### src/rtl/dm_hart_ctrl.sv
// Debug-module hart run-control: drives halt strobes and resume requests toward the core
// and reports dmstatus. Optional resethaltreq support via `define DM_RESETHALTREQ_EN.
module dm_hart_ctrl #(
    parameter int unsigned RETRY_CYCLES   = 16,
    parameter int unsigned TIMEOUT_CYCLES = 1024,
    parameter int unsigned CNT_WIDTH      = 11
) (
    input  logic clk_i,
    input  logic rst_i,
    input  logic dmactive_i,
    input  logic haltreq_i,
    input  logic resumereq_i,
    input  logic ackhavereset_i,
    input  logic setresethaltreq_i,
    input  logic clrresethaltreq_i,
    input  logic hart_reset_i,
    input  logic halted_i,
    output logic debug_strobe_o,
    output logic resume_req_o,
    output logic halted_o,
    output logic running_o,
    output logic resumeack_o,
    output logic havereset_o,
    output logic hasresethaltreq_o,
    output logic busy_o,
    output logic timeout_o
);

    typedef enum logic [1:0] {
        S_RUNNING,
        S_HALT_REQ,
        S_HALTED,
        S_RESUME_REQ
    } state_e;

    localparam logic [CNT_WIDTH-1:0] CNT_TIMEOUT    = CNT_WIDTH'(TIMEOUT_CYCLES - 1);
    localparam logic [CNT_WIDTH-1:0] CNT_RETRY      = CNT_WIDTH'(RETRY_CYCLES);
    localparam logic [CNT_WIDTH-1:0] CNT_RETRY_LAST = CNT_WIDTH'(RETRY_CYCLES - 1);
    localparam logic [CNT_WIDTH-1:0] CNT_MAX        = '1;

    state_e               state_q, state_d;
    logic [CNT_WIDTH-1:0] cnt_q, cnt_d, cnt_inc;
    logic                 strobe_q, strobe_d;
    logic                 resumeack_q, resumeack_d;
    logic                 havereset_q, havereset_d;
    logic                 timeout_q, timeout_d;
    logic                 rh_fire;       // reset-release halt request this cycle
    logic                 rh_pending_q;  // current HALT_REQ was started by resethaltreq

    assign cnt_inc = (cnt_q == CNT_MAX) ? cnt_q : cnt_q + 1'b1;

`ifdef DM_RESETHALTREQ_EN
    logic rh_latch_q, rh_latch_d;
    logic rh_pending_d;
    logic hart_reset_q;

    assign rh_fire           = rh_latch_q & hart_reset_q & ~hart_reset_i;
    assign hasresethaltreq_o = 1'b1;

    always_comb begin
        rh_latch_d = rh_latch_q;
        if (!dmactive_i) begin
            rh_latch_d = 1'b0;
        end else if (!hart_reset_i) begin
            if (setresethaltreq_i)      rh_latch_d = 1'b1;
            else if (clrresethaltreq_i) rh_latch_d = 1'b0;
        end
        // Pending survives only while we stay in the HALT_REQ it started.
        rh_pending_d = (state_d == S_HALT_REQ) &&
                       ((state_q == S_HALT_REQ) ? rh_pending_q : rh_fire);
    end

    always_ff @(posedge clk_i or posedge rst_i) begin
        if (rst_i) begin
            rh_latch_q   <= 1'b0;
            rh_pending_q <= 1'b0;
            hart_reset_q <= 1'b0;
        end else begin
            rh_latch_q   <= rh_latch_d;
            rh_pending_q <= rh_pending_d;
            hart_reset_q <= hart_reset_i;
        end
    end
`else
    logic unused_resethaltreq;

    assign rh_fire             = 1'b0;
    assign rh_pending_q        = 1'b0;
    assign hasresethaltreq_o   = 1'b0;
    assign unused_resethaltreq = setresethaltreq_i | clrresethaltreq_i;
`endif

    always_comb begin
        // NOTE: every signal gets a default first so no path leaves it unassigned (no latches).
        state_d     = state_q;
        cnt_d       = cnt_q;
        strobe_d    = 1'b0;
        resumeack_d = resumeack_q;
        havereset_d = havereset_q;
        timeout_d   = timeout_q;

        if (!dmactive_i) begin
            state_d     = S_RUNNING;
            cnt_d       = '0;
            resumeack_d = 1'b0;
            timeout_d   = 1'b0;
        end else if (hart_reset_i) begin
            state_d     = S_RUNNING;
            cnt_d       = '0;
            resumeack_d = 1'b0;
            havereset_d = 1'b1;
        end else begin
            if (ackhavereset_i) havereset_d = 1'b0;

            unique case (state_q)
                S_RUNNING: begin
                    if (halted_i) begin
                        state_d = S_HALTED;
                    end else if (haltreq_i || rh_fire) begin
                        state_d  = S_HALT_REQ;
                        cnt_d    = '0;
                        strobe_d = 1'b1;
                    end
                end
                S_HALT_REQ: begin
                    if (halted_i) begin
                        state_d = S_HALTED;
                    end else if (!(haltreq_i || rh_pending_q)) begin
                        state_d = S_RUNNING;
                    end else if (cnt_q == CNT_TIMEOUT) begin
                        state_d   = S_RUNNING;
                        timeout_d = 1'b1;
                    end else begin
                        cnt_d    = cnt_inc;
                        // Strobe is registered, so decide on the count the next cycle will hold.
                        strobe_d = ((cnt_inc % CNT_RETRY) == CNT_RETRY_LAST);
                    end
                end
                S_HALTED: begin
                    if (resumereq_i && !haltreq_i) begin
                        state_d     = S_RESUME_REQ;
                        resumeack_d = 1'b0;
                        cnt_d       = '0;
                    end else if (!halted_i) begin
                        state_d = S_RUNNING;
                    end
                end
                S_RESUME_REQ: begin
                    if (!halted_i) begin
                        state_d     = S_RUNNING;
                        resumeack_d = 1'b1;
                    end else if (cnt_q == CNT_TIMEOUT) begin
                        state_d   = S_HALTED;
                        timeout_d = 1'b1;
                    end else begin
                        cnt_d = cnt_inc;
                    end
                end
                default: state_d = S_RUNNING;
            endcase
        end
    end

    always_ff @(posedge clk_i or posedge rst_i) begin
        // NOTE: sequential state uses non-blocking assignments so all registers update together.
        if (rst_i) begin
            state_q     <= S_RUNNING;
            cnt_q       <= '0;
            strobe_q    <= 1'b0;
            resumeack_q <= 1'b0;
            havereset_q <= 1'b1;
            timeout_q   <= 1'b0;
        end else begin
            state_q     <= state_d;
            cnt_q       <= cnt_d;
            strobe_q    <= strobe_d;
            resumeack_q <= resumeack_d;
            havereset_q <= havereset_d;
            timeout_q   <= timeout_d;
        end
    end

    assign debug_strobe_o = strobe_q;
    assign resume_req_o   = (state_q == S_RESUME_REQ);
    assign halted_o       = (state_q == S_HALTED)  || (state_q == S_RESUME_REQ);
    assign running_o      = (state_q == S_RUNNING) || (state_q == S_HALT_REQ);
    assign busy_o         = (state_q == S_HALT_REQ) || (state_q == S_RESUME_REQ);
    assign resumeack_o    = resumeack_q;
    assign havereset_o    = havereset_q;
    assign timeout_o      = timeout_q;

endmodule

### config.mk
export PLATFORM = ihp-sg13g2
export DESIGN_NAME = dm_hart_ctrl
export DESIGN_NICKNAME = d
export VERILOG_FILES = /design/src/rtl/dm_hart_ctrl.sv
export SDC_FILE = /design/constraint.sdc
export NUM_CORES = 1
export LEC_CHECK = 0
export ABC_AREA = 1
export BUFFER_PORTS_ARGS = -buffer_cell sg13g2_buf_1
export CORE_AREA = 24 24 87 90
export CTS_BUF_LIST = sg13g2_buf_4 sg13g2_buf_8
export CTS_CLUSTER_DIAMETER = 40
export DETAILED_ROUTE_END_ITERATION = 16
export DIE_AREA = 0 0 111 114
export HOLD_SLACK_MARGIN = 0.05
export PLACE_DENSITY = 0.67
export SKIP_CTS_REPAIR_TIMING = 1
export SYNTH_ARGS = -nofsm -noshare
export SYNTH_HDL_FRONTEND = slang
export SYNTH_SLANG_ARGS = --single-unit
### constraint.sdc
create_clock -name clk_i -period 1.7 [get_ports clk_i]
set_input_delay 0.255 -clock clk_i [delete_from_list [all_inputs] [get_ports clk_i]]
set_output_delay 0.255 -clock clk_i [all_outputs]
set_load 0.1 [all_outputs]
# After elaboration in Yosys (flattened, before gate mapping)
# Cells that the tools add are included.
# word_totals
register_bits	17
inputBits	10
# op_classes
n_addsub	1
n_eq_ne	23
n_mux	45
reduce_logical	12
# op_table
op	count
11-bit 2-to-1 mux	10
11-bit case mux with 4 select lines	1
4-bit != test (second input constant)	7
2-bit 2-to-1 mux	11
1-bit 2-to-1 mux	19
11-bit by 1-bit adder with 11-bit output (second input constant)	1
11-bit by 10-bit == test with 1-bit output (second input constant)	1
11-bit == test (second input constant)	1
5-bit != test (second input constant)	2
3-bit != test (second input constant)	3
2-bit case mux with 4 select lines	1
6-bit != test (second input constant)	1
1-bit case mux with 2 select lines	3
6-bit AND reduction	1
5-bit by 4-bit != test with 1-bit output (second input constant)	1
5-bit AND reduction	1
2-bit == test (second input constant)	2
4-bit == test (second input constant)	1
4-bit by 1-bit != test with 1-bit output (second input constant)	1
4-bit AND reduction	1
1-bit logical OR	3
3-bit by 1-bit != test with 1-bit output (second input constant)	1
3-bit AND reduction	1
2-bit by 1-bit == test with 1-bit output (second input constant)	1
other kinds (6)	6

# Logic depth before layout (Yosys ltp)
# Gate-level depths: netlist (run 1).
# logic_depth
word_depth	9
mapped_depth	10
ltp_nobuf	10

# Least setup slack after synthesis (run 1)
# Ideal clock, no wire load.
# synth_path
path_kind	flip-flop to flip-flop
from	register state_q[1]
to	register cnt_q[1]
arrival_time_ps	1450
t_required_ps	1572
setup_slack_ps	122
stages_incl_launch_ff	8
path_cell_list	dfrbpq_1 inv_1 nand3_1 a21oi_1 nand2_1 inv_1 nand2_1 o21ai_1
# synth_via
elab_chain_len	4
word_cells_on_any_way	14
# synth_rtl
item	line	source
start, declared	41	state_e state_q, state_d;
start signal, assigned	174	state_q <= state_d;
2-bit == test, or another cell as far along	115	unique case (state_q)
11-bit case mux with 4 select lines	115	
11-bit 2-to-1 mux	107	end else if (hart_reset_i) begin
11-bit 2-to-1 mux	102	if (!dmactive_i) begin
end signal, assigned	175	cnt_q <= cnt_d;
end, declared	42	logic [CNT_WIDTH-1:0] cnt_q, cnt_d, cnt_inc;
# Several ways; a longest one is shown, not always the timed one.
# A chain may end at the register's enable or synchronous reset.

# Worst setup path in the final report (run 1)
# layout_path
from	register cnt_q[0]
to	register strobe_q, in the netlist debug_strobe_o
# layout_via
elab_chain_len	9
word_cells_on_any_way	11
# layout_rtl
item	line	source
11-bit by 1-bit adder with 11-bit output / 11-bit == test (equally long branches)	50	assign cnt_inc = (cnt_q == CNT_MAX) ? cnt_q : cnt_q + 1'b1;
11-bit 2-to-1 mux	50	
4-bit == test	136	strobe_d = ((cnt_inc % CNT_RETRY) == CNT_RETRY_LAST);
1-bit 2-to-1 mux *	130	end else if (cnt_q == CNT_TIMEOUT) begin
1-bit 2-to-1 mux *	128	end else if (!(haltreq_i || rh_pending_q)) begin
1-bit 2-to-1 mux *	126	if (halted_i) begin
1-bit case mux with 2 select lines *	115	
1-bit 2-to-1 mux *	107	
1-bit 2-to-1 mux *	102	
net strobe_d	43	logic strobe_q, strobe_d;
end signal, assigned	176	strobe_q <= strobe_d;
end, declared	43	
# The timed path passes the listed nets; every way through them passes the cells marked *.

==> flow_summary.yaml, run 1 <==
logic_synthesis:
  ys_seq_area_share_pct: 47.2
  ys_warn_count: 1
  yosysUniqueCellTypes: 22
  postSynthAreaPerCell_um2: 13.9
  synth-seq-cells: 17
  synth_area_um2: 1770
  syn_nets: 137
  synth_largest_area_cell: "dfrbpq_1"
  syn-instance-count: 127
  yosysTopAreaCellShare_pct: 47.2
  yosys-top-cells-area: "dfrbpq_1 47%, nand2_1 11%, o21ai_1 7.2%"
cells_and_area:
  area_growth_pct: 11.6
  fin_cells: 151
  final_common_cell: "nand2_1"
  fillCellCount: 235
  final_nets: 160
  mostFrequentLayoutCells: "27 x nand2_1, 20 x inv_1, 17 x dfrbpq_1, 17 x buf_1, 14 x o21ai_1"
  drive_gt1_share_pct: 8.61
  seq_area_um2: 833
  multi_input_area_um2: 815
  final_util_pct: 51.8
  n_antenna_cell: 0
run:
  cap_viol_max_count: 0
placed_design:
  dp_hpwl_um: 2380
  place_ws_ns: 0.263
  port_buffers: 15
  dp_cells: 143
  gp_congestion: 0.501
sta:
  timing.final.crit_share_pct: 81.9
  slew_violations: 0
  rsz0062_at_grt: "false"
  drv_fanout: 0
  skew_ns: 0.00504
  worst_pin_slew_ns: 0.430
  maxSlewHeadroom_pct: 82.8
  tns_ns: 0
  fmax_mhz: 718
  finalSetupViolations: 0
  period_needed_ns: 1.39
  finalHoldViolCount: 0
  setup_slack_ns: 0.307
power:
  power.leakage_nw: 119
  combinationalPowerShare_pct: 9.9
  switching_share_pct: 18.8
  p_switching_mw: 0.158
  p_int_mw: 0.679
  power.share.sequential_pct: 65.7
  power_density_nw_per_um2: 425
  ir_drop_v: 0.00356
  clockPowerShare_pct: 24.4
floorplan:
  rows: 16
  coreArea_um2: 3800
  dieArea_um2: 12700
  die_w_um: 111
  start_util_pct: 46.4
  ios: 19
  fp.dieH_um: 114
  tapCellCount: 0
cts:
  cts.htree.levels: 2
  cts_buffers: 5
  cts_tree: "built"
  clock_latency_ns: 0.18
  clock_sinks: 17
  root_buffer: "buf_4"
  clk_pin_slew_ns: 0.04
  clk_path_buf_depth: 2
worst_setup_path:
  cp.required_ns: 1.76
  rr_endpoint: "debug_strobe_o"
  worst_setup_path_start_kind: "flip-flop"
  rrSetupSlack_ns: 0.31
  rr_worst_depth: 8
  reg2reg_from: "cnt_q[0]"
  criticalPathCategory: "flip-flop to flip-flop"
  critPathArrivalTime_ns: 1.46
  endpoint_kind: "flip-flop"
  crit_fanout: 6
detailed_routing:
  routedLengthmetal2_um: 1560
  vias: 828
  via_per_inst: 5.48
  wl_metal3_um: 1280
  route.metal4.wl_um: 37
  route.detailed.drc: 0
  detail_route.iter0.violations: 72
  first_pass_iters: 4
  wl_per_cell_um: 19.0
  drt_wl_total_um: 2870
  ant_nets: 0
global_routing:
  grt_max_degree: 9
  grtUsagemetal4_pct: 0.0771
  first_global_vias: 836
  busiest_layer: "Metal2"
  grt_pass1_wl_um: 4750
  grt_use_total_pct: 3.43
  gr-total-overflow: 0
  antenna_found_initial: 0
  use_metal3_pct: 5.51
  metal2_usage_pct: 8.52
min_path:
  whs_path_depth: 3
  whs_endpoint: "havereset_o"
  hp-class: "input port to flip-flop"
  holdCritStartpoint: "ackhavereset_i"
run_status:
  status: "finished, final reports clean"
[cells in the mapped netlist, drive strengths merged]
library cell and count:
nor3 3, nand2 29, nor2 9, a21oi 10
dfrbpq 17, nand3 8, nand2b 4, nor2b 5
buf 1, a21o 3, o21ai 14, inv 18
xnor2 2, and2 1, nor4 1, tielo 1
a22oi 1
[critical path, cell delays in order (launching register included)]
cell and delay, ns:
dfrbpq_1 0.24, nand2_2 0.11, nor3_2 0.13, nand3_1 0.18, nor3_2 0.15, nand3_1 0.24, o21ai_1 0.09, nand2_1 0.08
a21oi_2 0.06
[sequential cells by signal, summed over array words and instances, names as in the netlist]
register / flops
cnt_q: 11
timeout_o: 1
state_q: 2
havereset_o: 1
resumeack_o: 1
debug_strobe_o: 1
[final cells by class]
class | instances | share of cell area [%]
tie | 1 | 0.368
multi-input combinational | 90 | 41.3
clock inverter | 3 | 0.829
timing repair buffer | 17 | 6.26
sequential | 17 | 42.3
clock buffer | 5 | 3.68
inverter | 18 | 5.25
[how the worst max path moves through the flow]
stage | startpoint | endpoint | slack [ns] | depth (start not counted)
after floorplan | state_q[1] | cnt_q[1] | 0.12 | 7
after global placement | dmactive_i | cnt_q[6] | 0.31 | 9
after detailed placement | dmactive_i | cnt_q[6] | 0.26 | 9
after CTS | cnt_q[0] | cnt_q[0] | 0.30 | 7
after global routing | cnt_q[0] | debug_strobe_o | 0.17 | 8
final | cnt_q[0] | debug_strobe_o | 0.31 | 8
[stage by stage]
step                      cell area (um2)  total power [mW]  hold slack (ns)
after floorplan                      1770             0.620            0.262
after global placement               1880             0.637            0.273
after detailed placement             1880             0.638            0.276
after CTS                            1970             0.845            0.226
after global routing                 1970             0.876            0.239
final                                1970             0.837            0.234
[power by group through the flow]
stage | clock, mW | combinational [mW] | sequential [mW]
final | 0.204 | 0.0825 | 0.550
after global placement | 0 | 0.0810 | 0.556
after CTS | 0.213 | 0.0824 | 0.550
after global routing | 0.237 | 0.0893 | 0.549
after floorplan | 0 | 0.0538 | 0.566
after detailed placement | 0 | 0.0822 | 0.556
[cells by family after synthesis]
family	count (synthesis)	synth area share [%]
simple gates	60	29.1
compound gates	28	15.4
buf+inv	19	6.27
flops	17	47.2
xor+xnor	2	1.64
other cells	1	0.411
[routing by layer]
layer	share of wire, %	vias up
Metal3	44	13
Metal5	0	-
Metal4	1.3	0
Metal2	54	342
Metal1	-	473
No activity file was read; power rests on OpenSTA's default activity.
==> inputs of run 2 (changes only) <==
--- a/config.mk
+++ b/config.mk
@@ -5,7 +5,7 @@
 export SDC_FILE = /design/constraint.sdc
 export NUM_CORES = 1
 export LEC_CHECK = 0
-export ABC_AREA = 1
+export ABC_AREA = 0
 export BUFFER_PORTS_ARGS = -buffer_cell sg13g2_buf_1
 export CORE_AREA = 24 24 87 90
 export CTS_BUF_LIST = sg13g2_buf_4 sg13g2_buf_8
@@ -13,7 +13,7 @@
 export DETAILED_ROUTE_END_ITERATION = 16
 export DIE_AREA = 0 0 111 114
 export HOLD_SLACK_MARGIN = 0.05
-export PLACE_DENSITY = 0.67
+export PLACE_DENSITY = 0.68
 export SKIP_CTS_REPAIR_TIMING = 1
 export SYNTH_ARGS = -nofsm -noshare
 export SYNTH_HDL_FRONTEND = slang
==> constraint.sdc (replaced) <==
create_clock -name clk_i -period 1.2 [get_ports clk_i]
set_input_delay 0.18 -clock clk_i [delete_from_list [all_inputs] [get_ports clk_i]]
set_output_delay 0.18 -clock clk_i [all_outputs]
set_load 0.1 [all_outputs]
==> flow_summary.yaml, run 2 <==
detailed_routing:
  detail_route.iter0.violations: 54
  ant_nets: 0
  wl_per_cell_um: 21.9
  drt_wl_total_um: 3070
  via_per_inst: 6.01
  vias: 841
  first_pass_iters: 4
  route.detailed.drc: 0
logic_synthesis:
  synth.most_common_cell: "dfrbpq_1"
  yosysUniqueCellTypes: 20
  synth_area_um2: 1680
  yosys-mux-area-fraction_pct: 2.16
  synth-seq-cells: 17
  ys_seq_area_share_pct: 49.6
  yosys-top-cells-area: "dfrbpq_1 50%, a21oi_1 7.6%, nand2_1 6.5%"
  synthSimpleGateAreaFrac_pct: 22.4
  synth_comb_area_leader: "simple AND/OR/NAND/NOR gates"
  synthTopCellsByCount: "17 x dfrbpq_1, 15 x nand2_1, 14 x a21oi_1, 12 x inv_1"
  ys.flop_type: "dfrbpq_1"
  postSynthAreaPerCell_um2: 15.1
  synth_compound_area_share_pct: 19.8
  syn-instance-count: 111
  ys_warn_count: 1
  synth_largest_area_cell: "dfrbpq_1"
  yosysTopAreaCellShare_pct: 49.6
  synth_xor_area_share_pct: 0
  syn_nets: 121
global_routing:
  gr-total-overflow: 0
  metal2_usage_pct: 9.41
  grt_max_degree: 9
  busiest_layer: "Metal2"
  use_metal3_pct: 5.80
  antenna_found_initial: 0
  grt_pass1_wl_um: 5040
  first_global_vias: 894
  grtUsagemetal4_pct: 0
  grt_use_total_pct: 3.68
sta:
  drv_fanout: 0
  fmax_mhz: 900
  period_needed_ns: 1.11
  timing.final.crit_share_pct: 92.6
  slew_violations: 0
  hold_slack_ns: 0.163
  setup_slack_ns: 0.0893
  rsz0062_at_grt: "true"
  maxSlewHeadroom_pct: 82.9
  finalHoldViolCount: 0
  skew_ns: 0.00501
  worst_pin_slew_ns: 0.430
  finalSetupViolations: 0
worst_setup_path:
  critPathArrivalTime_ns: 1.17
  crit_fanout: 5
  worst_setup_path_start_kind: "flip-flop"
  rrSetupSlack_ns: 0.09
  criticalPathCategory: "flip-flop to flip-flop"
  endpoint_kind: "flip-flop"
  cp.required_ns: 1.26
cts:
  root_buffer: "buf_4"
  clk_path_buf_depth: 2
  clk_pin_slew_ns: 0.04
  clock_latency_ns: 0.19
  cts_tree: "built"
  cts_buffers: 5
  clock_sinks: 17
  cts.htree.levels: 2
cells_and_area:
  area_growth_pct: 16.0
  fillCellCount: 239
  seq_area_um2: 840
  top_regs: "cnt_q x11, state_q x2"
  mostFrequentLayoutCells: "21 x buf_1, 15 x inv_1, 15 x nand2_1"
  largest_reg_flops: 11
  multi_input_area_um2: 751
  drive_gt1_share_pct: 11.4
  n_antenna_cell: 0
  final_common_cell: "buf_1"
  stdcell_area_um2: 1950
  final_nets: 149
  regMostFlops: "cnt_q"
  fin_cells: 140
placed_design:
  dp_hpwl_um: 2420
  place_ws_ns: 0.0718
  dpl-instance-area_um2: 1850
  gp_congestion: 0.510
  port_buffers: 15
  dp_cells: 131
floorplan:
  dieArea_um2: 12700
  rows: 16
  fp.dieH_um: 114
  coreArea_um2: 3800
  ios: 19
  die_w_um: 111
  tapCellCount: 0
  start_util_pct: 44.1
power:
  p_switching_mw: 0.217
  clockPowerShare_pct: 25.0
  power_density_nw_per_um2: 606
  ir_drop_v: 0.00297
  power.share.sequential_pct: 66.6
  combinationalPowerShare_pct: 8.4
  switching_share_pct: 18.4
  power.leakage_nw: 121
  p_int_mw: 0.963
run:
  cap_viol_max_count: 0
run_status:
  status: "finished, final reports clean"
min_path:
  hp-class: "input port to flip-flop"
-- run 2: final timing paths --
| kind | start | end | depth (start not counted) |
|---|---|---|---|
| setup / recovery | cnt_q[2] | cnt_q[8] | 5 |
| hold / removal | ackhavereset_i | havereset_o | 3 |
| setup reg to reg | cnt_q[2] | cnt_q[8] | 5 |
| hold reg to reg | havereset_o | havereset_o | 2 |
| max in group asynchronous | rst_i | cnt_q[2] | 3 |
| min in group asynchronous | rst_i | cnt_q[9] | 2 |
-- run 2: per-stage QoR --
stage	TNS, ns	utilization [%]	power, mW
5_1_grt	-0.000187	51.2	1.22
3_5_place_dp	0	48.5	0.892
4_1_cts	0	50.9	1.19
2_1_floorplan	-1.08	-	0.871
3_3_place_gp	0	48.5	0.890
6_report	0	51.2	1.18
-- run 2: power by group through the flow --
stage / registers (mW) / logic, mW / clock network (mW)
final: 0.786 / 0.0996 / 0.295
after global routing: 0.786 / 0.108 / 0.329
after CTS: 0.784 / 0.0997 / 0.303
after detailed placement: 0.793 / 0.0992 / 0
after global placement: 0.793 / 0.0977 / 0
after floorplan: 0.804 / 0.0674 / 0
-- run 2: metal layers --
layer	wire, um	up-vias
Metal1	-	451
Metal2	1700	378
Metal3	1320	12
Metal4	42	0
Metal5	0	-
-- run 2: logic make-up (layout without fill, tap and decap cells) --
logic type / Yosys count / after routing
and+or+nand+nor: 42 / 42
AOI/OAI and AO/OA: 33 / 33
DFF: 17 / 17
buffers and inverters: 16 / 45
muxes: 2 / 2
other: 1 / 1
-- run 2: critical path: stages, from the launching register on --
cell      delay, ns
dfrbpq_1       0.22
nand4_1        0.21
nor2_1         0.18
and4_1         0.21
a21o_1         0.11
a22oi_1        0.05
-- run 2: final cells by class --
cell class,instances,share of cell area [%]
Timing Repair Buffer,25,9.97
Clock buffer,5,3.73
Tie cell,1,0.373
Inverter,12,3.36
Multi-Input combinational cell,77,38.6
Sequential cell,17,43.2
Clock inverter,3,0.839
==> inputs of run 3 (changes only) <==
--- a/config.mk
+++ b/config.mk
@@ -7,11 +7,11 @@
 export LEC_CHECK = 0
 export ABC_AREA = 0
 export BUFFER_PORTS_ARGS = -buffer_cell sg13g2_buf_1
-export CORE_AREA = 24 24 87 90
+export CORE_AREA = 18 18 81 84
 export CTS_BUF_LIST = sg13g2_buf_4 sg13g2_buf_8
 export CTS_CLUSTER_DIAMETER = 40
 export DETAILED_ROUTE_END_ITERATION = 16
-export DIE_AREA = 0 0 111 114
+export DIE_AREA = 0 0 99 102
 export HOLD_SLACK_MARGIN = 0.05
 export PLACE_DENSITY = 0.68
 export SKIP_CTS_REPAIR_TIMING = 1
==> constraint.sdc (replaced) <==
create_clock -name clk_i -period 0.9 [get_ports clk_i]
set_input_delay 0.135 -clock clk_i [delete_from_list [all_inputs] [get_ports clk_i]]
set_output_delay 0.135 -clock clk_i [all_outputs]
set_load 0.1 [all_outputs]
==> flow_summary.yaml, run 3 (synthesis results as in run 2) <==
cells_and_area:
  stdcell_area_um2: 2350
  mostFrequentLayoutCells: "43 x buf_1, 15 x inv_1, 14 x nand2_1"
  fin_cells: 176
  top_regs: "cnt_q x11, state_q x2"
  regMostFlops: "cnt_q"
  n_antenna_cell: 0
  final_util_pct: 58.5
  area_growth_pct: 39.8
  largest_reg_flops: 11
  final_nets: 185
  final_common_cell: "buf_1"
  drive_gt1_share_pct: 19.3
detailed_routing:
  wl_per_cell_um: 20.5
  detail_route.iter0.violations: 93
  wl_metal3_um: 1540
  via_per_inst: 5.59
  vias: 984
  first_pass_iters: 4
  route.detailed.drc: 0
  drt_wl_total_um: 3600
  route.metal4.wl_um: 78
  ant_nets: 0
  routedLengthmetal2_um: 1980
sta:
  slew_violations: 0
  rsz0062_at_grt: "true"
  drv_fanout: 0
  timing.final.crit_share_pct: 118
  skew_ns: 0.00634
  hold_slack_ns: 0.126
  worst_pin_slew_ns: 0.216
  finalSetupViolations: 16
  tns_ns: -1.64
  period_needed_ns: 1.06
  setup_slack_ns: -0.161
  finalHoldViolCount: 0
  maxSlewHeadroom_pct: 91.4
  fmax_mhz: 942
worst_setup_path:
  endpoint_kind: "flip-flop"
  reg2reg_from: "cnt_q[1]"
  worst_setup_path_start_kind: "flip-flop"
  rrSetupSlack_ns: -0.16
  rr_endpoint: "state_q[1]"
  cp.required_ns: 0.95
  critPathBufInv: 0
  path_delay_family: "simple AND/OR/NAND/NOR gates"
  criticalPathCategory: "flip-flop to flip-flop"
  max_stage_delay_ns: 0.20
  path_cells: "nand4_1, nor3_2, a22oi_1, mux2_1, a221oi_1"
  cpMaxStageDelayCell: "dfrbpq_2"
  rr_worst_depth: 5
  critPathArrivalTime_ns: 1.11
  crit_fanout: 3
placed_design:
  place_ws_ns: -0.186
  gp_congestion: 0.436
  dp_cells: 160
  dpl-instance-area_um2: 2120
  port_buffers: 15
  dp_hpwl_um: 2740
power:
  power.leakage_nw: 119
  power_density_nw_per_um2: 689
  ir_drop_v: 0.00338
  finalPower_mw: 1.62
cts:
  clock_sinks: 17
  cts_buffers: 5
  cts.htree.levels: 2
  clk_path_buf_depth: 2
  clk_pin_slew_ns: 0.04
  root_buffer: "buf_4"
  clock_latency_ns: 0.19
  cts_tree: "built"
floorplan:
  tapCellCount: 0
  die_w_um: 99
  dieArea_um2: 10100
  coreArea_um2: 4010
  start_util_pct: 41.9
  rows: 17
  fp.dieH_um: 102
  ios: 19
global_routing:
  gr-total-overflow: 0
  grt_use_total_pct: 5.16
  grt_pass1_wl_um: 5630
  grt_max_degree: 9
  first_global_vias: 953
  antenna_found_initial: 0
run_status:
  violations: "setup timing"
  status: "finished, violations left"
min_path:
  whs_path_depth: 3
  hp-class: "input port to flip-flop"
  whs_endpoint: "havereset_o"
  holdCritStartpoint: "ackhavereset_i"
run:
  cap_viol_max_count: 0
==> run 3: changes by cell type in the layout (fill, tap and decap cells not counted) <==
cell	previous run	this run
dfrbpq_1	13	12
nand2_1	15	14
buf_1	21	43
buf_16	0	1
buf_2	3	11
nand2_2	0	1
nor2_2	0	2
nor2_1	5	3
buf_8	0	4
buf_4	6	7
dfrbpq_2	4	5
==> run 3: final cells by class <==
type | count | area [um2]
Clock inverter | 3 | 16.3
Fill cell | 215 | 1660
Timing Repair Buffer | 61 | 581
Sequential cell | 17 | 842
Clock buffer | 5 | 72.6
Inverter | 12 | 65.3
Multi-Input combinational cell | 77 | 762
Tie cell | 1 | 7.26
==> run 3: worst max path at each step <==
stage                    start         end  slack (ns)  depth (start not counted)
floorplan           state_q[0]  state_q[1]       -0.57                          6
global placement      cnt_q[2]    cnt_q[7]       -0.14                          6
detailed placement    cnt_q[2]    cnt_q[7]       -0.19                          6
CTS                   cnt_q[2]    cnt_q[7]       -0.20                          6
global route          cnt_q[1]  state_q[1]       -0.22                          5
finish                cnt_q[1]  state_q[1]       -0.16                          5
==> run 3: layer usage <==
metal	track usage, %	part of all wire [%]	vias up
Metal1	-	-	528
Metal2	13.5	55	436
Metal3	7.73	43	20
Metal4	0	2.2	0
Metal5	0	0	-
==> run 3: report_power, final <==
part / internal [mW] / switching, mW
Clock: 0.214 / 0.186
Combinational: 0.0578 / 0.113
Sequential: 1.04 / 0.00578
==> run 3: tightest hold or removal path, stage by stage <==
cell and delay [ns]:
buf_1 0.05, nand2_1 0.03, a22oi_1 0.05
